This design was run with a modified .lib file in place of the original IHP SG13G2 PDK's. Gate delays, capacitances and power were changed (see the excerpt below), so these are not the results of the original IHP SG13G2. The PDK's .lef, .gds and wire RC files are unchanged.

==> config.mk <==
export PLATFORM = ihp-sg13g2
export DESIGN_NAME = spi_reg_bridge
export DESIGN_NICKNAME = d
export VERILOG_FILES = /design/src/rtl/spi_reg_bridge.sv
export SDC_FILE = /design/constraint.sdc
export NUM_CORES = 1
export LEC_CHECK = 0
export ABC_CLOCK_PERIOD_IN_PS = 3200
export BUFFER_PORTS_ARGS = -buffer_cell sg13g2_buf_2
export CAP_MARGIN = 20
export CORE_MARGIN = 17
export CORE_UTILIZATION = 47
export CTS_CLUSTER_DIAMETER = 80
export CTS_CLUSTER_SIZE = 8
export DETAILED_ROUTE_END_ITERATION = 6
export LIB_FILES = /design/modified/sg13g2_stdcell_typ_1p20V_25C.lib
export PLACE_DENSITY = 0.75
export SYNTH_ARGS = -nofsm -noshare
export SYNTH_HDL_FRONTEND = slang
export SYNTH_HIERARCHICAL = 1
export SYNTH_SLANG_ARGS = --single-unit
==> constraint.sdc <==
create_clock -name clk -period 3.2 [get_ports clk]
set_clock_uncertainty 0.1 [all_clocks]
set_input_delay 0.32 -clock clk [delete_from_list [all_inputs] [get_ports clk]]
set_output_delay 0.32 -clock clk [all_outputs]
set_load 0.02 [all_outputs]
==> src/rtl/spi_reg_bridge.sv <==
// -----------------------------------------------------------------------------
// spi_reg_bridge
//
// Purpose:
//   Sits behind the ball detector's SPI slave. The first byte of every
//   chip-select frame is a command header {rw, addr}; rw=0 turns every
//   following byte into a single-cycle register write, rw=1 turns the frame
//   into a stream of register reads whose data is handed back to the SPI
//   slave for shifting out on the next transfer. The address optionally
//   auto-increments (modulo 2^ADDR_W) after every data byte.
//
// Ports:
//   clk        system clock, rising edge
//   rst_n      synchronous active-low reset
//   cs         SPI chip select, active low, already in the clk domain
//   rx_data    byte received by the SPI slave
//   rx_valid   one-cycle strobe qualifying rx_data
//   tx_data    byte for the SPI slave to shift out next
//   tx_load    one-cycle strobe, SPI slave latches tx_data
//   reg_addr   register bus address
//   reg_wdata  register bus write data
//   reg_we     one-cycle register write strobe
//   reg_re     one-cycle register read strobe
//   reg_rdata  register read data, valid the cycle after reg_re
//   busy       high while a frame is being handled
//   err        sticky overrun flag, cleared only by reset
// -----------------------------------------------------------------------------

// Protocol properties of the bridge outputs, kept apart from the datapath.
module spi_reg_bridge_checker (
    input logic clk,
    input logic rst_n,
    input logic tx_load,
    input logic reg_we,
    input logic reg_re,
    input logic err
);
    // Reads and writes are never issued in the same cycle.
    a_we_re_excl : assert property (@(posedge clk) !(reg_we && reg_re));

    // A read strobe is always followed by at least one idle cycle.
    a_re_pulse   : assert property (@(posedge clk) reg_re |=> !reg_re);

    // The SPI slave is never asked to load two bytes back to back.
    a_ld_pulse   : assert property (@(posedge clk) tx_load |=> !tx_load);

    // Once raised, the overrun flag only falls through reset.
    a_err_sticky : assert property (@(posedge clk) (err && rst_n) |=> err);
endmodule

module spi_reg_bridge #(
    parameter int ADDR_W   = 7,
    parameter int AUTO_INC = 1
) (
    input  logic              clk,
    input  logic              rst_n,
    input  logic              cs,
    input  logic [7:0]        rx_data,
    input  logic              rx_valid,
    output logic [7:0]        tx_data,
    output logic              tx_load,
    output logic [ADDR_W-1:0] reg_addr,
    output logic [7:0]        reg_wdata,
    output logic              reg_we,
    output logic              reg_re,
    input  logic [7:0]        reg_rdata,
    output logic              busy,
    output logic              err
);

    typedef enum logic [2:0] {
        ST_IDLE     = 3'd0,
        ST_CMD      = 3'd1,
        ST_WR       = 3'd2,
        ST_RD_FETCH = 3'd3,
        ST_RD_WAIT  = 3'd4,
        ST_RD_HOLD  = 3'd5
    } state_t;

    // Address step applied after each data byte; zero keeps the frame on
    // a single register.
    localparam logic [ADDR_W-1:0] ADDR_STEP = (AUTO_INC != 0) ? ADDR_W'(1) : ADDR_W'(0);

    // Byte presented to the SPI master at the start of every frame.
    function automatic logic [7:0] status_byte(input logic err_flag);
        return {err_flag, 7'h01};
    endfunction

    // Next burst address; wraps naturally at 2^ADDR_W.
    function automatic logic [ADDR_W-1:0] addr_advance(input logic [ADDR_W-1:0] a);
        return a + ADDR_STEP;
    endfunction

    state_t              state_r;
    state_t              state_s;
    logic [ADDR_W-1:0]   addr_r;
    logic [ADDR_W-1:0]   addr_s;
    logic [7:0]          tx_data_s;
    logic                tx_load_s;
    logic [ADDR_W-1:0]   reg_addr_s;
    logic [7:0]          reg_wdata_s;
    logic                reg_we_s;
    logic                reg_re_s;
    logic                err_s;

    // Next-state and next-output logic. Strobes are computed on the edge that
    // enters their state so that, once registered, a write lands one cycle
    // after its rx_valid and a read fetch one cycle after its trigger byte.
    always_comb begin
        state_s     = state_r;
        addr_s      = addr_r;
        tx_data_s   = tx_data;
        tx_load_s   = 1'b0;
        reg_addr_s  = reg_addr;
        reg_wdata_s = reg_wdata;
        reg_we_s    = 1'b0;
        reg_re_s    = 1'b0;
        err_s       = err;

        case (state_r)
            ST_IDLE: begin
                if (!cs) begin
                    state_s   = ST_CMD;
                    tx_load_s = 1'b1;
                    tx_data_s = status_byte(err);
                end else begin
                    state_s = ST_IDLE;
                end
            end

            ST_CMD: begin
                if (rx_valid) begin
                    addr_s = rx_data[ADDR_W-1:0];
                end else begin
                    addr_s = addr_r;
                end
                if (cs) begin
                    // Header latched above but the frame is over: no fetch.
                    state_s = ST_IDLE;
                end else if (rx_valid && rx_data[7]) begin
                    state_s    = ST_RD_FETCH;
                    reg_re_s   = 1'b1;
                    reg_addr_s = rx_data[ADDR_W-1:0];
                end else if (rx_valid) begin
                    state_s = ST_WR;
                end else begin
                    state_s = ST_CMD;
                end
            end

            ST_WR: begin
                // A byte arriving together with cs rising is still written.
                if (rx_valid) begin
                    reg_we_s    = 1'b1;
                    reg_addr_s  = addr_r;
                    reg_wdata_s = rx_data;
                    addr_s      = addr_advance(addr_r);
                end else begin
                    addr_s = addr_r;
                end
                if (cs) begin
                    state_s = ST_IDLE;
                end else begin
                    state_s = ST_WR;
                end
            end

            ST_RD_FETCH: begin
                // The read strobe is already on the bus this cycle; a byte
                // arriving now cannot be answered in time.
                if (rx_valid) begin
                    err_s = 1'b1;
                end else begin
                    err_s = err;
                end
                if (cs) begin
                    state_s = ST_IDLE;
                end else begin
                    state_s = ST_RD_WAIT;
                end
            end

            ST_RD_WAIT: begin
                if (rx_valid) begin
                    err_s = 1'b1;
                end else begin
                    err_s = err;
                end
                if (cs) begin
                    state_s = ST_IDLE;
                end else begin
                    state_s   = ST_RD_HOLD;
                    tx_data_s = reg_rdata;
                    tx_load_s = 1'b1;
                    addr_s    = addr_advance(addr_r);
                end
            end

            ST_RD_HOLD: begin
                // The dummy byte's content is irrelevant; its arrival means
                // the loaded byte has gone out and the next one is wanted.
                if (cs) begin
                    state_s = ST_IDLE;
                end else if (rx_valid) begin
                    state_s    = ST_RD_FETCH;
                    reg_re_s   = 1'b1;
                    reg_addr_s = addr_r;
                end else begin
                    state_s = ST_RD_HOLD;
                end
            end

            default: begin
                state_s = ST_IDLE;
            end
        endcase
    end

    // State, burst address and all outputs are registered here.
    always_ff @(posedge clk) begin
        if (!rst_n) begin
            state_r   <= ST_IDLE;
            addr_r    <= {ADDR_W{1'b0}};
            tx_data   <= 8'h00;
            tx_load   <= 1'b0;
            reg_addr  <= {ADDR_W{1'b0}};
            reg_wdata <= 8'h00;
            reg_we    <= 1'b0;
            reg_re    <= 1'b0;
            busy      <= 1'b0;
            err       <= 1'b0;
        end else begin
            state_r   <= state_s;
            addr_r    <= addr_s;
            tx_data   <= tx_data_s;
            tx_load   <= tx_load_s;
            reg_addr  <= reg_addr_s;
            reg_wdata <= reg_wdata_s;
            reg_we    <= reg_we_s;
            reg_re    <= reg_re_s;
            busy      <= (state_s != ST_IDLE);
            err       <= err_s;
        end
    end

    spi_reg_bridge_checker u_checker (
        .clk     (clk),
        .rst_n   (rst_n),
        .tx_load (tx_load),
        .reg_we  (reg_we),
        .reg_re  (reg_re),
        .err     (err)
    );

endmodule
==> ihp-sg13g2_excerpts/config.mk <==
# From ihp-sg13g2/config.mk (excerpt)
# A value set with ?= is a default, which the design's own settings replace.
export DONT_USE_CELLS += \
sg13g2_lgcp_1 \
sg13g2_sighold \
sg13g2_slgcp_1 \
sg13g2_dfrbp_2
export CORE_MARGIN ?= 17.5
export PLACE_DENSITY ?= 0.65
export MIN_ROUTING_LAYER    ?= Metal2
export MAX_ROUTING_LAYER    ?= Metal5
==> ihp-sg13g2_excerpts/tech.lef <==
# From ihp-sg13g2/lef/sg13g2_tech.lef (excerpt)
LAYER Metal2
  TYPE ROUTING ;
  DIRECTION VERTICAL ;
  PITCH 0.48 ;
  WIDTH 0.20 ;
END Metal2
LAYER Metal3
  TYPE ROUTING ;
  DIRECTION HORIZONTAL ;
  PITCH 0.42 ;
  WIDTH 0.20 ;
END Metal3
LAYER Metal4
  TYPE ROUTING ;
  DIRECTION VERTICAL ;
  PITCH 0.48 ;
  WIDTH 0.20 ;
END Metal4
LAYER Metal5
  TYPE ROUTING ;
  DIRECTION HORIZONTAL ;
  PITCH 0.42 ;
  WIDTH 0.20 ;
END Metal5
# From ihp-sg13g2/lef/sg13g2_stdcell.lef (excerpt)
SITE CoreSite
  CLASS CORE ;
  SIZE 0.48 BY 3.78 ;
END CoreSite
==> ihp-sg13g2_excerpts/setRC.tcl <==
# From ihp-sg13g2/setRC.tcl (excerpt)
# Resistance in kohm and capacitance in pF, per um of wire. Final timing uses extracted values instead.
set_layer_rc -layer Metal2 -resistance 2.53519E-03 -capacitance 1.69121E-04
set_layer_rc -layer Metal3 -resistance 1.54329E-03 -capacitance 1.82832E-04
set_layer_rc -layer Metal4 -resistance 6.31424E-04 -capacitance 1.66454E-04
set_layer_rc -layer Metal5 -resistance 6.84051E-04 -capacitance 8.57431E-05
set_wire_rc -signal -resistance 2.07259E-03 -capacitance 1.73072E-04
set_wire_rc -clock -resistance 2.48603E-03 -capacitance 1.44812E-04
==> ihp-sg13g2_excerpts/modified/cells.lib <==
/* modified .lib (not the original values) */
/* An excerpt, not the whole library; the values are the modified ones that the flow read. It holds,
   for a selection of cell families, the type with the most total area after synthesis (run 1). It
   also covers part of the worst setup path after layout (run 1). Delay tables are given for some
   arcs of that path, cut to the rows and columns near its slews and loads. Of an arc's conditions,
   only those that set its delay on the path are kept. The other tables are samples, cut to their
   first index points. Other cells, attributes and tables are omitted. */
/* /design/modified/sg13g2_stdcell_typ_1p20V_25C.lib (modified) */
library (sg13g2_stdcell_typ_1p20V_25C) {
  delay_model : table_lookup;
  capacitive_load_unit (1,pf);
  leakage_power_unit : "1pW";
  time_unit : "1ns";
  voltage_unit : "1V";
  input_threshold_pct_fall : 50;
  input_threshold_pct_rise : 50;
  nom_voltage : 1.2;
  output_threshold_pct_fall : 50;
  output_threshold_pct_rise : 50;
  slew_lower_threshold_pct_fall : 20;
  slew_lower_threshold_pct_rise : 20;
  slew_upper_threshold_pct_fall : 80;
  slew_upper_threshold_pct_rise : 80;
  power_lut_template (POWER_7x7ds1) {
    variable_1 : input_transition_time;
    variable_2 : total_output_net_capacitance;
  }
  lu_table_template (TIMING_DELAY_7x7ds1) {
    variable_1 : input_net_transition;
    variable_2 : total_output_net_capacitance;
  }
  power_lut_template (passive_POWER_7x1ds1) {
    variable_1 : input_transition_time;
  }
  cell (sg13g2_a21oi_1) {
    area : 9.072;
    cell_leakage_power : 156.833;
    pin (Y) {
      direction : "output";
      function : "!((A1*A2)+B1)";
      max_capacitance : 0.3;
      internal_power () {
        related_pin : "B1";
        rise_power (POWER_7x7ds1) {
          index_1 ("0.0186, 0.0966");
          index_2 ("0.001, 0.0234");
          values ( \
            "0.00180792, 0.00216864", \
            "0.00176, 0.00196801" \
          );
        }
      }
    }
    pin (A1) {
      direction : "input";
      capacitance : 0.00280295;
      rise_capacitance : 0.00277691;
      fall_capacitance : 0.00282899;
    }
    pin (A2) {
      direction : "input";
      capacitance : 0.00283603;
      rise_capacitance : 0.00287911;
      fall_capacitance : 0.00279294;
    }
    pin (B1) {
      direction : "input";
      capacitance : 0.00267681;
      rise_capacitance : 0.00274238;
      fall_capacitance : 0.00261124;
    }
  }
  cell (sg13g2_a21oi_2) {
    area : 14.5152;
    pin (Y) {
      direction : "output";
      function : "!((A1*A2)+B1)";
      max_capacitance : 0.6;
      timing () {
        related_pin : "B1";
        timing_sense : negative_unate;
        timing_type : combinational;
        when : "(A1 * !A2)";
        cell_rise (TIMING_DELAY_7x7ds1) {
          index_1 ("0.0186, 0.0966, 0.174");
          index_2 ("0.001, 0.0468");
          values ( \
            "0.0546709, 0.240989", \
            "0.0898338, 0.28891", \
            "0.11039, 0.335016" \
          );
        }
      }
    }
    pin (A1) {
      direction : "input";
      capacitance : 0.00540613;
      rise_capacitance : 0.00535504;
      fall_capacitance : 0.0054572;
    }
    pin (A2) {
      direction : "input";
      capacitance : 0.00565466;
      rise_capacitance : 0.00573936;
      fall_capacitance : 0.00556996;
    }
    pin (B1) {
      direction : "input";
      capacitance : 0.0052453;
      rise_capacitance : 0.00537693;
      fall_capacitance : 0.00511366;
    }
  }
  cell (sg13g2_and2_1) {
    area : 9.072;
    cell_leakage_power : 145.867;
    pin (X) {
      direction : "output";
      function : "(A*B)";
      max_capacitance : 0.3;
      timing () {
        related_pin : "A";
        timing_sense : positive_unate;
        timing_type : combinational;
        cell_rise (TIMING_DELAY_7x7ds1) {
          index_1 ("0.0186, 0.0966, 0.174");
          index_2 ("0.001, 0.0234, 0.039");
          values ( \
            "0.0822089, 0.167502, 0.221693", \
            "0.122124, 0.208624, 0.262721", \
            "0.148318, 0.235842, 0.29022" \
          );
        }
      }
    }
    pin (A) {
      direction : "input";
      capacitance : 0.00292394;
      rise_capacitance : 0.00292603;
      fall_capacitance : 0.00292185;
    }
    pin (B) {
      direction : "input";
      capacitance : 0.00291654;
      rise_capacitance : 0.00297792;
      fall_capacitance : 0.00285515;
    }
  }
  cell (sg13g2_buf_1) {
    area : 7.2576;
    pin (X) {
      direction : "output";
      function : "A";
      max_capacitance : 0.3;
      timing () {
        related_pin : "A";
        timing_sense : positive_unate;
        timing_type : combinational;
        cell_rise (TIMING_DELAY_7x7ds1) {
          index_1 ("0.0186, 0.0966, 0.174");
          index_2 ("0.0234, 0.039, 0.0648");
          values ( \
            "0.117621, 0.162069, 0.235435", \
            "0.152213, 0.196733, 0.269984", \
            "0.174195, 0.21863, 0.292005" \
          );
        }
      }
    }
    pin (A) {
      direction : "input";
      capacitance : 0.00205968;
      rise_capacitance : 0.00208638;
      fall_capacitance : 0.00203299;
    }
  }
  cell (sg13g2_buf_8) {
    area : 23.5872;
    cell_leakage_power : 1378.45;
    pin (X) {
      direction : "output";
      function : "A";
      max_capacitance : 2.4;
    }
    pin (A) {
      direction : "input";
      capacitance : 0.00779486;
      rise_capacitance : 0.00792505;
      fall_capacitance : 0.00766468;
    }
  }
  cell (sg13g2_dfrbpq_1) {
    area : 48.9888;
    cell_leakage_power : 653.46;
    pin (Q) {
      direction : "output";
      function : "IQ";
      max_capacitance : 0.3;
      timing () {
        related_pin : "CLK";
        timing_sense : non_unate;
        timing_type : rising_edge;
        cell_rise (TIMING_DELAY_7x7ds1) {
          index_1 ("0.0186, 0.0966");
          index_2 ("0.001, 0.0234, 0.039");
          values ( \
            "0.117234, 0.166167, 0.198654", \
            "0.145412, 0.194776, 0.227351" \
          );
        }
      }
    }
    pin (CLK) {
      direction : "input";
      capacitance : 0.00335131;
      rise_capacitance : 0.00359291;
      fall_capacitance : 0.00306944;
      internal_power () {
        rise_power (passive_POWER_7x1ds1) {
          index_1 ("0.0186, 0.0966");
          values ( \
            "0.0132562, 0.0127926" \
          );
        }
      }
    }
    pin (D) {
      direction : "input";
      capacitance : 0.00171774;
      rise_capacitance : 0.00170553;
      fall_capacitance : 0.00172996;
    }
    pin (RESET_B) {
      direction : "input";
      capacitance : 0.00615486;
      rise_capacitance : 0.00616687;
      fall_capacitance : 0.00614484;
    }
    ff (IQ,IQN) {
      clear : "RESET_B'";
      clocked_on : "CLK";
      next_state : "D";
    }
  }
  cell (sg13g2_inv_1) {
    area : 5.4432;
    cell_leakage_power : 83.7943;
    pin (Y) {
      direction : "output";
      function : "!(A)";
      max_capacitance : 0.3;
      timing () {
        related_pin : "A";
        timing_sense : negative_unate;
        timing_type : combinational;
        cell_rise (TIMING_DELAY_7x7ds1) {
          index_1 ("0.0186, 0.0966, 0.174");
          index_2 ("0.001, 0.0234, 0.039");
          values ( \
            "0.01748, 0.0721624, 0.108916", \
            "0.0338584, 0.108272, 0.146491", \
            "0.0420404, 0.136876, 0.179551" \
          );
        }
      }
    }
    pin (A) {
      direction : "input";
      capacitance : 0.00349829;
      rise_capacitance : 0.00356142;
      fall_capacitance : 0.00343517;
    }
  }
  cell (sg13g2_mux2_1) {
    area : 18.144;
    cell_leakage_power : 243.876;
    pin (X) {
      direction : "output";
      function : "(!S*A0)+(S*A1)";
      max_capacitance : 0.3;
      timing () {
        related_pin : "A0";
        timing_sense : positive_unate;
        timing_type : combinational;
        cell_rise (TIMING_DELAY_7x7ds1) {
          index_1 ("0.0186, 0.0966");
          index_2 ("0.001, 0.0234, 0.039");
          values ( \
            "0.0583219, 0.110455, 0.143224", \
            "0.0845385, 0.136917, 0.169757" \
          );
        }
      }
    }
    pin (A0) {
      direction : "input";
      capacitance : 0.00325324;
      rise_capacitance : 0.00330292;
      fall_capacitance : 0.00320355;
    }
    pin (A1) {
      direction : "input";
      capacitance : 0.00337499;
      rise_capacitance : 0.00342447;
      fall_capacitance : 0.00332551;
    }
    pin (S) {
      direction : "input";
      capacitance : 0.00590886;
      rise_capacitance : 0.00596301;
      fall_capacitance : 0.00585472;
    }
  }
  cell (sg13g2_nand2_1) {
    area : 7.2576;
    cell_leakage_power : 109.682;
    pin (Y) {
      direction : "output";
      function : "!(A*B)";
      max_capacitance : 0.3;
      timing () {
        related_pin : "A";
        timing_sense : negative_unate;
        timing_type : combinational;
        cell_fall (TIMING_DELAY_7x7ds1) {
          index_1 ("0.0966, 0.174");
          index_2 ("0.001, 0.0234, 0.039, 0.0648");
          values ( \
            "0.0513433, 0.160631, 0.223272, 0.325516", \
            "0.0637995, 0.195162, 0.262084, 0.366087" \
          );
        }
      }
      internal_power () {
        related_pin : "B";
        rise_power (POWER_7x7ds1) {
          index_1 ("0.0186, 0.0966, 0.174");
          index_2 ("0.001, 0.0234, 0.039");
          values ( \
            "0.00168797, 0.00181564, 0.00179428", \
            "0.00155596, 0.00169785, 0.00170234", \
            "0.00165664, 0.00164448, 0.00167659" \
          );
        }
      }
    }
    pin (A) {
      direction : "input";
      capacitance : 0.00349198;
      rise_capacitance : 0.00354244;
      fall_capacitance : 0.00344151;
    }
    pin (B) {
      direction : "input";
      capacitance : 0.00360353;
      rise_capacitance : 0.0037462;
      fall_capacitance : 0.00346084;
    }
  }
  cell (sg13g2_nor2_1) {
    area : 7.2576;
    cell_leakage_power : 169.164;
    pin (Y) {
      direction : "output";
      function : "!(A+B)";
      max_capacitance : 0.3;
    }
    pin (A) {
      direction : "input";
      capacitance : 0.00334475;
      rise_capacitance : 0.0033134;
      fall_capacitance : 0.0033761;
    }
    pin (B) {
      direction : "input";
      capacitance : 0.00321097;
      rise_capacitance : 0.00329205;
      fall_capacitance : 0.00312987;
    }
  }
  cell (sg13g2_nor4_1) {
    area : 10.8864;
    pin (Y) {
      direction : "output";
      function : "!(A+B+C+D)";
      max_capacitance : 0.3;
      timing () {
        related_pin : "D";
        timing_sense : negative_unate;
        timing_type : combinational;
        cell_rise (TIMING_DELAY_7x7ds1) {
          index_1 ("0.0966, 0.174, 0.3294");
          index_2 ("0.001, 0.0234");
          values ( \
            "0.126377, 0.483331", \
            "0.151453, 0.519106", \
            "0.187742, 0.595233" \
          );
        }
      }
    }
    pin (A) {
      direction : "input";
      capacitance : 0.00328543;
      rise_capacitance : 0.00324764;
      fall_capacitance : 0.0033232;
    }
    pin (B) {
      direction : "input";
      capacitance : 0.0033033;
      rise_capacitance : 0.00329326;
      fall_capacitance : 0.00331333;
    }
    pin (C) {
      direction : "input";
      capacitance : 0.00326956;
      rise_capacitance : 0.00328479;
      fall_capacitance : 0.00325433;
    }
    pin (D) {
      direction : "input";
      capacitance : 0.00311585;
      rise_capacitance : 0.00321691;
      fall_capacitance : 0.0030148;
    }
  }
  cell (sg13g2_o21ai_1) {
    area : 9.072;
    cell_leakage_power : 262.145;
    pin (Y) {
      direction : "output";
      function : "!((A1+A2)*B1)";
      max_capacitance : 0.3;
      timing () {
        related_pin : "A2";
        timing_sense : negative_unate;
        timing_type : combinational;
        cell_fall (TIMING_DELAY_7x7ds1) {
          index_1 ("0.0186, 0.0966, 0.174, 0.3294");
          index_2 ("0.001, 0.0234, 0.039");
          values ( \
            "0.0338173, 0.114959, 0.17016", \
            "0.0538064, 0.145117, 0.201031", \
            "0.0647333, 0.169981, 0.228545", \
            "0.0776595, 0.21002, 0.275635" \
          );
        }
      }
    }
    pin (A1) {
      direction : "input";
      capacitance : 0.00310183;
      rise_capacitance : 0.00318705;
      fall_capacitance : 0.00301661;
    }
    pin (A2) {
      direction : "input";
      capacitance : 0.00307335;
      rise_capacitance : 0.00324534;
      fall_capacitance : 0.00290137;
    }
    pin (B1) {
      direction : "input";
      capacitance : 0.00295286;
      rise_capacitance : 0.00303565;
      fall_capacitance : 0.00287007;
    }
  }
  cell (sg13g2_or2_2) {
    area : 10.8864;
    pin (X) {
      direction : "output";
      function : "(A+B)";
      max_capacitance : 0.6;
      timing () {
        related_pin : "B";
        timing_sense : positive_unate;
        timing_type : combinational;
        cell_rise (TIMING_DELAY_7x7ds1) {
          index_1 ("0.0966, 0.174, 0.3294");
          index_2 ("0.001, 0.0468");
          values ( \
            "0.102294, 0.174421", \
            "0.128469, 0.202712", \
            "0.166148, 0.244875" \
          );
        }
      }
    }
    pin (A) {
      direction : "input";
      capacitance : 0.00309467;
      rise_capacitance : 0.00307991;
      fall_capacitance : 0.00310945;
    }
    pin (B) {
      direction : "input";
      capacitance : 0.00287737;
      rise_capacitance : 0.0029434;
      fall_capacitance : 0.00281134;
    }
  }
  cell (sg13g2_or3_2) {
    area : 14.5152;
    cell_leakage_power : 364.624;
    pin (X) {
      direction : "output";
      function : "(A+B+C)";
      max_capacitance : 0.6;
    }
    pin (A) {
      direction : "input";
      capacitance : 0.00325797;
      rise_capacitance : 0.00326841;
      fall_capacitance : 0.00324751;
    }
    pin (B) {
      direction : "input";
      capacitance : 0.00317714;
      rise_capacitance : 0.00322098;
      fall_capacitance : 0.0031333;
    }
    pin (C) {
      direction : "input";
      capacitance : 0.00301985;
      rise_capacitance : 0.0031437;
      fall_capacitance : 0.00289601;
    }
  }
  cell (sg13g2_tiehi) {
    area : 7.2576;
    cell_leakage_power : 80.1312;
    pin (L_HI) {
      direction : "output";
      function : "1";
    }
  }
}
# results with the modified .lib
## Use of the excerpt's cells after synthesis (run 1)

Instances and area:

| library cell | number | area of all instances (µm²) |
|---|---|---|
| dfrbpq_1 | 38 | 1861.6 |
| a21oi_1 | 31 | 281.2 |
| nand2_1 | 28 | 203.2 |
| o21ai_1 | 18 | 163.3 |
| mux2_1 | 7 | 127.0 |
| nor2_1 | 14 | 101.6 |
| buf_8 | 4 | 94.3 |
| a21oi_2 | 4 | 58.1 |
| buf_1 | 4 | 29.0 |
| inv_1 | 4 | 21.8 |
| and2_1 | 2 | 18.1 |
| or3_2 | 1 | 14.5 |
| nor4_1 | 1 | 10.9 |
| or2_2 | 1 | 10.9 |
| tiehi | 1 | 7.3 |
| types not in the excerpt (13) | 59 | 606.0 |
| all cells | 217 | 3608.8 |

## Slew, load and delay along the final worst setup path (run 1)

Extracted parasitics: loads include the wires, and delays are computed at the effective capacitance, not at the whole load.

| start of the path | value |
|---|---|
| path type | flip-flop to flip-flop |
| launch clock arrival | 0.2252 ns |

Arcs:

| library cell | pins | edge in and out | input wire delay (ns) | input slew (ns) | fanout | output load (pF) | cell delay (ns) | output arrival (ns) |
|---|---|---|---|---|---|---|---|---|
| dfrbpq_1 | CLK->Q | rise->rise | 0.0000 | 0.0482 | 6 | 0.0332 | 0.1972 | 0.4224 |
| buf_1 | A->X | rise->rise | 0.0004 | 0.1051 | 6 | 0.0291 | 0.1708 | 0.5936 |
| nand2_1 | A->Y | rise->fall | 0.0001 | 0.1271 | 6 | 0.0262 | 0.1856 | 0.7792 |
| nor4_1 | D->Y | fall->rise | 0.0002 | 0.1601 | 1 | 0.0058 | 0.2246 | 1.0041 |
| or2_2 | B->X | rise->rise | 0.0000 | 0.2221 | 8 | 0.0357 | 0.1972 | 1.2013 |
| buf_1 | A->X | rise->rise | 0.0002 | 0.0868 | 7 | 0.0360 | 0.1836 | 1.3851 |
| o21ai_1 | A2->Y | rise->fall | 0.0001 | 0.1550 | 1 | 0.0085 | 0.0963 | 1.4815 |
| a21oi_2 | B1->Y | fall->rise | 0.0001 | 0.0628 | 1 | 0.0032 | 0.0838 | 1.5654 |

| end of the path | value |
|---|---|
| arrival time | 1.5654 ns |
| data required time | 3.2273 ns |
| setup slack | 1.6619 ns |

# results with the modified .lib
==> flow_summary.json, run 1 <==
{
  "min_period_over_period": 0.4807,
  "insertedDiodeCount": 0,
  "dominantRegCellSynth": "dfrbpq_1",
  "cts_made_buffers": 9,
  "synth.cell_area_sq_um": 3609,
  "ant_nets": 0,
  "max-slew-margin-rel": 0.8630,
  "vdd_drop_max_mv": 2.975,
  "antenna_found_initial": 0,
  "final_core_util": 0.6075,
  "startpoint": "state_r[0]",
  "dp_hpwl_um": 5171,
  "critPathCaptureType": "flip-flop",
  "vias_per_cell": 5.241,
  "rsz0062_at_grt": "false",
  "areaGrowthSynthToFinish_pct": 21.62,
  "dr.pass1.iters": 4,
  "min_period_ns": 1.538,
  "nets": 336,
  "cp_common_cell": "buf_1",
  "fp.dieH_um": 121.6,
  "clk_path_buf_depth": 2,
  "wl_metal2_um": 3559,
  "clkLatencyLatePin_ns": 0.23,
  "maxCapViolCount": 0,
  "cts.clk_slew.worst_paths_ns": 0.05,
  "gr-total-overflow": 0,
  "ys_warn_count": 3,
  "wl_metal4_um": 52,
  "crit_chain": "buf_1 -> nand2_1 -> nor4_1 -> or2_2 -> buf_1 -> o21ai_1 -> a21oi_2",
  "synth.avg_cell_area_sq_um": 16.63,
  "die_x_um": 121.6,
  "htreeDepth": 3,
  "ys_seq_area_frac": 0.5158,
  "cts_tree": "built",
  "drc": 0,
  "via_count": 1656,
  "synth.most_common_cell": "dfrbpq_1",
  "start_util": 0.4995,
  "grt_max_degree": 9,
  "clockRootBuffer": "buf_4",
  "critPathLaunchType": "flip-flop",
  "worst_slew_pin_slew_ns": 0.3435,
  "nWellTaps": 0,
  "p_leak_uw": 0.2770,
  "critical_path_class": "flip-flop to flip-flop",
  "place_congestion": 0.4520,
  "cts.hold.buffers_added": 0,
  "status": "finished, final reports clean",
  "drive_gt1_frac": 0.2215,
  "crit_slowest_cell": "nor4_1",
  "wl_per_cell_um": 20.28,
  "clock-sinks": 38,
  "max_freq_mhz": 650.1,
  "cts_setup_buffers": 0,
  "first_global_vias": 1674,
  "hold_start": "tx_data[4]",
  "setup_viol": 0,
  "hold_path_class": "flip-flop to flip-flop",
  "hold_violations": 0,
  "drv_fanout": 0,
  "critPathRequiredTime_ns": 3.23,
  "whs_ns": 0.1608,
  "yosys-top-cells-count": "dfrbpq_1, a21oi_1, nand2_1",
  "synthCells": 217,
  "dieArea_sq_um": 14790,
  "wl_metal3_um": 2797,
  "synth-seq-cells": 38,
  "synth_top_area_cell": "dfrbpq_1",
  "timing.rr.start": "state_r[0]",
  "yosys.area.top_type_share": 0.5158,
  "drt-total-wl_um": 6409,
  "max_stage_delay_ns": 0.22,
  "arrival_ns": 1.57,
  "port_buffers": 47,
  "grt_usage": 0.06334,
  "cts_resized": 0,
  "drtIter0Drc": 63,
  "final-max-slew-violation-count": 0,
  "grt_pass1_wl_um": 10350,
  "ys_top_cells_by_area": "dfrbpq_1, a21oi_1, nand2_1",
  "num_rows": 22,
  "fin_tns_setup_ns": 0,
  "pin_count": 48,
  "critPathMaxFanout": 8,
  "synthDistinctLibCells": 28,
  "coreArea_sq_um": 7225,
  "p_per_area_nw_per_um2": 249.7
}
layer usage:
| metal | global-route usage | vias to the layer above | part of all wire |
|---|---|---|---|
| Metal2 | 0.1579 | 711 | 0.56 |
| Metal4 | 0 | 0 | 0.0081 |
| Metal3 | 0.1019 | 17 | 0.44 |
| Metal5 | 0 | - | 0 |
| Metal1 | - | 928 | - |
critical path, delay by kind of cell (launching register included):
kind	cells	cell delay, ns
AO/OA/AOI/OAI	2	0.18
buffers and inverters	2	0.35
flip-flops	1	0.20
AND/OR/NAND/NOR	3	0.61
final timing paths:
kind,endpoint,slack (ns),depth (start not counted)
worst min-delay path,tx_data[4],0.16,2
worst max register to register,reg_addr[5],1.66,7
worst min register to register,tx_data[4],0.16,2
worst max-delay path,reg_addr[5],1.66,7
per-stage QoR:
step | setup slack (ns) | cells | instance area, sq um | power (uW)
global placement | 1.727 | 305 | 4248 | 864.9
global route | 1.474 | 316 | 4389 | 1127
CTS | 1.675 | 316 | 4389 | 1101
detailed placement | 1.692 | 305 | 4248 | 865.8
finish | 1.662 | 316 | 4389 | 1096
floorplan | 1.966 | 254 | 3877 | 841.8
cell families after synthesis:
| group | count (synthesis) | synth area share |
|---|---|---|
| AOI/OAI and AO/OA | 54 | 0.1433 |
| buffers and inverters | 17 | 0.05581 |
| DFF | 38 | 0.5158 |
| muxes | 7 | 0.03519 |
| other | 1 | 0.002011 |
| and+or+nand+nor | 100 | 0.2479 |
power by group:
part / switching (uW) / internal [uW] / total, uW
clock network: 118 / 121 / 240
logic: 38.7 / 26.0 / 64.8
registers: 5.94 / 786 / 792
total: 163 / 933 / 1100
registers in the layout, indices dropped and copies added, names as in the netlist:
signal and flops:
reg_re 1, tx_data 8, reg_wdata 8, reg_we 1, reg_addr 7, state_r 3, tx_load 1, busy 1
err 1, addr_r 7
cells in the final DEF, fill, tap and decap left out:
| master | netlist | final |
|---|---|---|
| a21oi_2 | 4 | 4 |
| or3_2 | 1 | 1 |
| and2_1 | 2 | 2 |
| nor3_1 | 5 | 5 |
| buf_4 | 2 | 9 |
| nor2_1 | 14 | 14 |
| mux2_1 | 7 | 7 |
| nand3_1 | 13 | 13 |
| a221oi_1 | 1 | 1 |
| buf_2 | 3 | 47 |
| o21ai_1 | 18 | 18 |
| nor4_1 | 1 | 1 |
| dfrbpq_1 | 38 | 38 |
| nor2b_1 | 6 | 6 |
| nand2_1 | 28 | 28 |
| nor2b_2 | 3 | 3 |
| nand3b_1 | 1 | 1 |
| inv_1 | 4 | 6 |
| buf_1 | 4 | 17 |
| or2_2 | 1 | 1 |
| or3_1 | 1 | 1 |
| nand2b_1 | 18 | 18 |
| a21oi_1 | 31 | 31 |
| nand4_1 | 1 | 1 |
| nor3_2 | 4 | 4 |
| nand2b_2 | 1 | 1 |
| tiehi | 1 | 38 |
area by class of cell:
cell class                 count  area (sq um)
inverter                       4         21.77
timing repair buffer          64         549.8
clock inverter                 2         10.89
fill                         408          2836
clock buffer                   9         130.6
sequential                    38          1862
tie                           38         275.8
multi-input combinational    161          1539
No activity file was read; power rests on OpenSTA's default activity.
==> run 2: changes to the inputs <==
Settings changed: ABC_AREA from default to 1, ABC_CLOCK_PERIOD_IN_PS 3200 to 1600, PLACE_DENSITY 0.75 to 0.74.
Clock period 3.2 ns to 1.6 ns, I/O delays scaled along.
# results with the modified .lib
==> run 2 against run 1 <==
Utilization up 1.1 points. Design area increased by 3.0%. Register-to-register slack worse by 1.4 ns. Sequential share of layout area fell by 1.2 points. Worst setup slack worse by 1.4 ns. Non-clock buffer count is 5 lower. Critical endpoint is now addr_r[1]. Synthesized area grew 2.0%. Sequential cell count is the same. Clock power up 97%. Critical path depth rose by 2. Critical path type unchanged. Die area increased by 1.4%.
==> flow_summary.json, run 2 <==
{
  "first_global_vias": 1828,
  "insertedDiodeCount": 0,
  "ant_nets": 0,
  "cts_tree": "built",
  "grt_usage": 0.06330,
  "coreArea_sq_um": 7305,
  "clock-sinks": 38,
  "synth.most_common_cell": "inv_1",
  "grt_max_degree": 9,
  "max-slew-margin-rel": 0.8730,
  "port_buffers": 47,
  "num_rows": 22,
  "worst_slew_pin_slew_ns": 0.3183,
  "clk_path_buf_depth": 2,
  "largest_registers": "reg_wdata (8), tx_data (8)",
  "rsz0062_at_grt": "false",
  "p_leak_uw": 0.2722,
  "wl_metal4_um": 229,
  "status": "finished, final reports clean",
  "max_stage_delay_ns": 0.27,
  "arrival_ns": 1.40,
  "start_util": 0.5037,
  "drt-total-wl_um": 6490,
  "drtIter0Drc": 105,
  "hold_path_class": "input pin to flip-flop",
  "critPathCaptureType": "flip-flop",
  "max_freq_mhz": 737.9,
  "min_period_ns": 1.355,
  "wl_per_cell_um": 18.03,
  "hold_violations": 0,
  "clockRootBuffer": "buf_4",
  "dpl_cell_area_sq_um": 4378,
  "synth-seq-cells": 38,
  "ys_warn_count": 3,
  "synth_top_area_cell": "dfrbpq_1",
  "cp_common_cell": "o21ai_1",
  "via_count": 1778,
  "ys_seq_area_frac": 0.5059,
  "pin_count": 48,
  "cts_resized": 0,
  "min_period_over_period": 0.8470,
  "critPathRequiredTime_ns": 1.65,
  "cts_made_buffers": 9,
  "critPathLaunchType": "flip-flop",
  "grt_pass1_wl_um": 10710,
  "p_per_area_nw_per_um2": 492.4,
  "vias_per_cell": 4.939,
  "vdd_drop_max_mv": 7.591,
  "yosys-top-cells-count": "inv_1, o21ai_1, dfrbpq_1",
  "synth.cell_area_sq_um": 3680,
  "stdcell_area_sq_um": 4520,
  "nets": 380,
  "dp_hpwl_um": 5252,
  "clkLatencyLatePin_ns": 0.23,
  "synth.avg_cell_area_sq_um": 14.15,
  "maxCapViolCount": 0,
  "synthCells": 260,
  "critical_path_class": "flip-flop to flip-flop",
  "critPathMaxFanout": 6,
  "final_common_cell": "inv_1",
  "cts.clk_slew.worst_paths_ns": 0.05,
  "crit_family": "simple AND/OR/NAND/NOR gates",
  "final-max-slew-violation-count": 0,
  "dr.pass1.iters": 4,
  "areaGrowthSynthToFinish_pct": 22.83,
  "layout_common_cells": "inv_1, buf_2, o21ai_1",
  "drv_fanout": 0,
  "drc": 0,
  "nWellTaps": 0,
  "place_congestion": 0.4963,
  "die_x_um": 122.5,
  "setup_viol": 0,
  "path_buf_inv": 3,
  "ys_top_cells_by_area": "dfrbpq_1, o21ai_1, inv_1",
  "fin_tns_setup_ns": 0,
  "synthDistinctLibCells": 24,
  "fp.dieH_um": 122.5,
  "crit_slowest_cell": "nand3_1",
  "cts.hold.buffers_added": 0,
  "antenna_found_initial": 0,
  "dieArea_sq_um": 15000,
  "crit_chain": "inv_4 -> nand3_1 -> nand2_2 -> buf_1 -> nand2_1 -> o21ai_1 -> o21ai_1 -> nand2b_2 -> inv_2",
  "wl_metal2_um": 3428,
  "gr-total-overflow": 0,
  "htreeDepth": 3,
  "wl_metal3_um": 2832,
  "cts_setup_buffers": 0,
  "dominantRegCellSynth": "dfrbpq_1",
  "drive_gt1_frac": 0.2000,
  "yosys.area.top_type_share": 0.5059
}
run 2: cell count changes in the layout (fill, tap and decap cells not counted), moves of 6 or more:
cell,previous run,this run
a21o_1,0,9
inv_1,6,67
nor2_1,14,4
a22oi_1,0,6
nand2_2,0,6
nor2b_1,6,0
nand2b_1,18,9
mux2_1,7,0
a21oi_1,31,8
o21ai_1,18,46
run 2: worst paths after layout:
kind,to,depth (start not counted),from,slack [ns]
hold reg to reg,reg_addr[5],2,reg_addr[5],0.15
setup reg to reg,addr_r[1],9,state_r[0],0.24
hold / removal,tx_data[0],3,reg_rdata[0],0.01
setup / recovery,addr_r[1],9,state_r[0],0.24
run 2: cell type report:
class / count / area [sq um]
clock buffer: 9 / 130.6
multi-input combinational: 142 / 1301
timing repair buffer: 59 / 513.5
inverter: 72 / 426.4
fill: 422 / 2785
sequential: 38 / 1862
clock inverter: 2 / 10.89
tie: 38 / 275.8
run 2: per-stage QoR:
step           cells  hold slack, ns    util  power, uW  worst slack, ns
6_report         360         0.01100  0.6187       2226           0.2448
5_1_grt          360        0.002270  0.6187       2297           0.1626
4_1_cts          360        0.004172  0.6187       2235           0.2732
3_5_place_dp     349          0.1391  0.5994       1771           0.2565
3_3_place_gp     349          0.1383  0.5994       1769           0.2622
2_1_floorplan    297          0.1691       -       1717           0.4845
run 2: logic make-up after synthesis:
logic type	after synthesis	share of synthesized area
compound gates	69	0.1819
flops	38	0.5059
simple gates	72	0.1677
xor+xnor	1	0.003945
buf+inv	79	0.1386
other cells	1	0.001973
run 2: routing by layer:
layer	GRT usage	part of all wire	vias to the layer above
Metal2	0.1657	0.53	727
Metal1	-	-	1007
Metal5	0	0	-
Metal4	0.001235	0.035	0
Metal3	0.09547	0.44	44
run 2: worst register-to-register path: cells and delay by family (launching register included):
kind                   cells  stage delay [ns]
AOI/OAI and AO/OA          2             0.10
buffers and inverters      3             0.24
DFF                        1             0.18
and+or+nand+nor            4             0.66
run 2: report_power, final:
group / internal [uW] / switching (uW)
registers: 1580 / 15.9
clock network: 242 / 232
logic: 56.0 / 95.1
==> run 3: changes to the inputs <==
Settings changed: ABC_CLOCK_PERIOD_IN_PS 1600 to 1100, PLACE_DENSITY 0.74 to 0.77.
Clock period 1.6 ns to 1.1 ns, I/O delays scaled along.
# results with the modified .lib
==> run 3 against run 2 <==
The flow now finishes with violations (setup timing). Sequential cell count stayed put. Worst setup slack worse by 0.29 ns. Via count is 4.8% higher. Routed wire length is 6.3% higher. Hold slack better by 0.0068 ns. First-iteration DRC count is 25% higher. Cell count is 8.3% higher. Global-route usage stayed put. Critical path depth is 2 higher. Sequential share of layout area is 3.8 points lower. Register-to-register slack worse by 0.29 ns. Combinational power is 82% higher. Critical path type unchanged. Highest routed layer unchanged.
==> flow_summary.json, run 3 (same netlist as run 2, synthesis figures left out) <==
{
  "pin_count": 48,
  "dieArea_sq_um": 15000,
  "p_per_area_nw_per_um2": 657.0,
  "hold_start": "cs",
  "pwr-share-clk": 0.206,
  "cts_made_buffers": 9,
  "crit_family": "simple AND/OR/NAND/NOR gates",
  "crit_chain": "buf_8 -> nor2_2 -> nand3_1 -> inv_2 -> o21ai_1 -> buf_1 -> o21ai_1 -> nand2_1 -> inv_1 -> nand2_1 -> inv_1",
  "r2r_cells": 11,
  "nets": 410,
  "drv_fanout": 0,
  "antenna_found_initial": 0,
  "final-max-slew-violation-count": 0,
  "hold_violations": 0,
  "start_util": 0.5037,
  "num_rows": 22,
  "vdd_drop_max_mv": 6.143,
  "max_stage_delay_ns": 0.15,
  "p_leak_uw": 0.2527,
  "critPathLaunchType": "flip-flop",
  "status": "finished, violations left",
  "violations": "setup timing",
  "vias_per_cell": 4.779,
  "die_x_um": 122.5,
  "max-slew-margin-rel": 0.9338,
  "clkLatencyLatePin_ns": 0.22,
  "timing.rr.start": "state_r[1]",
  "fp.dieH_um": 122.5,
  "worstHoldEndpoint": "state_r[1]",
  "setup_viol": 5,
  "grt_max_degree": 9,
  "dp_hpwl_um": 5436,
  "place_congestion": 0.4892,
  "rsz0062_at_grt": "true",
  "gr-total-overflow": 0,
  "min_path_cells": 4,
  "critPathMaxFanout": 4,
  "coreArea_sq_um": 7305,
  "grt_pass1_wl_um": 10840,
  "final_core_util": 0.6831,
  "clockRootBuffer": "buf_4",
  "insertedDiodeCount": 0,
  "seqPwrFrac": 0.710,
  "p_sw_uw": 498.3,
  "layout_common_cells": "inv_1, buf_2, o21ai_1",
  "crit_slowest_cell": "dfrbpq_2",
  "drive_gt1_frac": 0.2564,
  "port_buffers": 47,
  "clk_path_buf_depth": 2,
  "n_fill_cell": 385,
  "wl_per_cell_um": 17.69,
  "path_buf_inv": 5,
  "drtIter0Drc": 131,
  "max_freq_mhz": 876.0,
  "min_period_ns": 1.142,
  "first_global_vias": 1898,
  "fin_ws_ns": -0.04157,
  "hold_path_class": "input pin to flip-flop",
  "worst_slew_pin_slew_ns": 0.1659,
  "min_period_over_period": 1.038,
  "combPwrFrac": 0.084,
  "switching_share": 0.1520,
  "final_common_cell": "inv_1",
  "drt-total-wl_um": 6901,
  "drc": 0,
  "critPathRequiredTime_ns": 1.14,
  "seq_area_sq_um": 1867,
  "cts.clk_slew.worst_paths_ns": 0.04,
  "multi_input_area_sq_um": 1317,
  "critPathCaptureType": "flip-flop",
  "cts_tree": "built",
  "whs_ns": 0.01776,
  "via_count": 1864,
  "p_int_uw": 2780,
  "areaGrowthSynthToFinish_pct": 35.60,
  "pre_cts_slack_ns": -0.03495,
  "r2r_setup_slack_ns": -0.04,
  "arrival_ns": 1.18,
  "clock-sinks": 38,
  "dr.pass1.iters": 4,
  "ant_nets": 0,
  "htreeDepth": 3,
  "nWellTaps": 0,
  "largest_registers": "reg_wdata (8), tx_data (8)",
  "grt_usage": 0.06330,
  "maxCapViolCount": 0,
  "critical_path_class": "flip-flop to flip-flop",
  "rr_endpoint": "addr_r[5]"
}
==> run 3: worst max-delay path by stage <==
stage / start / endpoint / depth (start not counted)
floorplan: state_r[0] / reg_wdata[4] / 9
detailed placement: state_r[1] / addr_r[5] / 10
CTS: state_r[1] / addr_r[0] / 10
global route: state_r[1] / addr_r[5] / 11
finish: state_r[1] / addr_r[5] / 11
global placement: state_r[0] / addr_r[1] / 10
==> run 3: stage by stage <==
stage	total power, uW	setup TNS (ns)	cell area (sq um)	std cells
CTS	3280	0	4808	379
floorplan	2498	0	3952	297
finish	3278	-0.1291	4990	390
global placement	2589	0	4580	362
global route	3380	-1.283	4990	390
detailed placement	2595	-0.1250	4580	362
==> run 3: layer usage <==
layer	wire, um	track usage	up-vias	part of all wire
Metal5	0	0	-	0
Metal4	65	0	0	0.0094
Metal2	3913	0.1602	779	0.57
Metal3	2923	0.1006	22	0.42
Metal1	-	-	1063	-
==> run 3: worst min-delay path: stages <==
cell and delay, ns:
buf_2 0.07, inv_1 0.04, nand3_1 0.05, o21ai_1 0.05
==> run 3: final cells by class <==
cell class,count,share of cell area
clock buffers,9,0.02618
clock inverters,2,0.002182
inverters,72,0.08873
multi-input cells,142,0.2640
flip-flops and latches,38,0.3742
tie cells,38,0.05527
repair buffers,89,0.1895
==> run 3: power groups by stage <==
stage / clock network (uW) / logic, uW / registers [uW]
final: 674 / 275 / 2330
after global routing: 747 / 303 / 2330
after CTS: 699 / 254 / 2330
after detailed placement: 0 / 239 / 2360
after global placement: 0 / 234 / 2360
after floorplan: 0 / 133 / 2370
==> run 3: timing repair <==
| item | in CTS | in global routing |
|---|---|---|
| cloned | 0 | 0 |
| hold buffers | 2 | 0 |
| setup buffers | 5 | 11 |
| gates resized for setup | 1 | 17 |
| endpoints found under the setup margin | 11 | 30 |
| pin swaps | 4 | 17 |
| hold endpoints to repair | 6 | 0 |
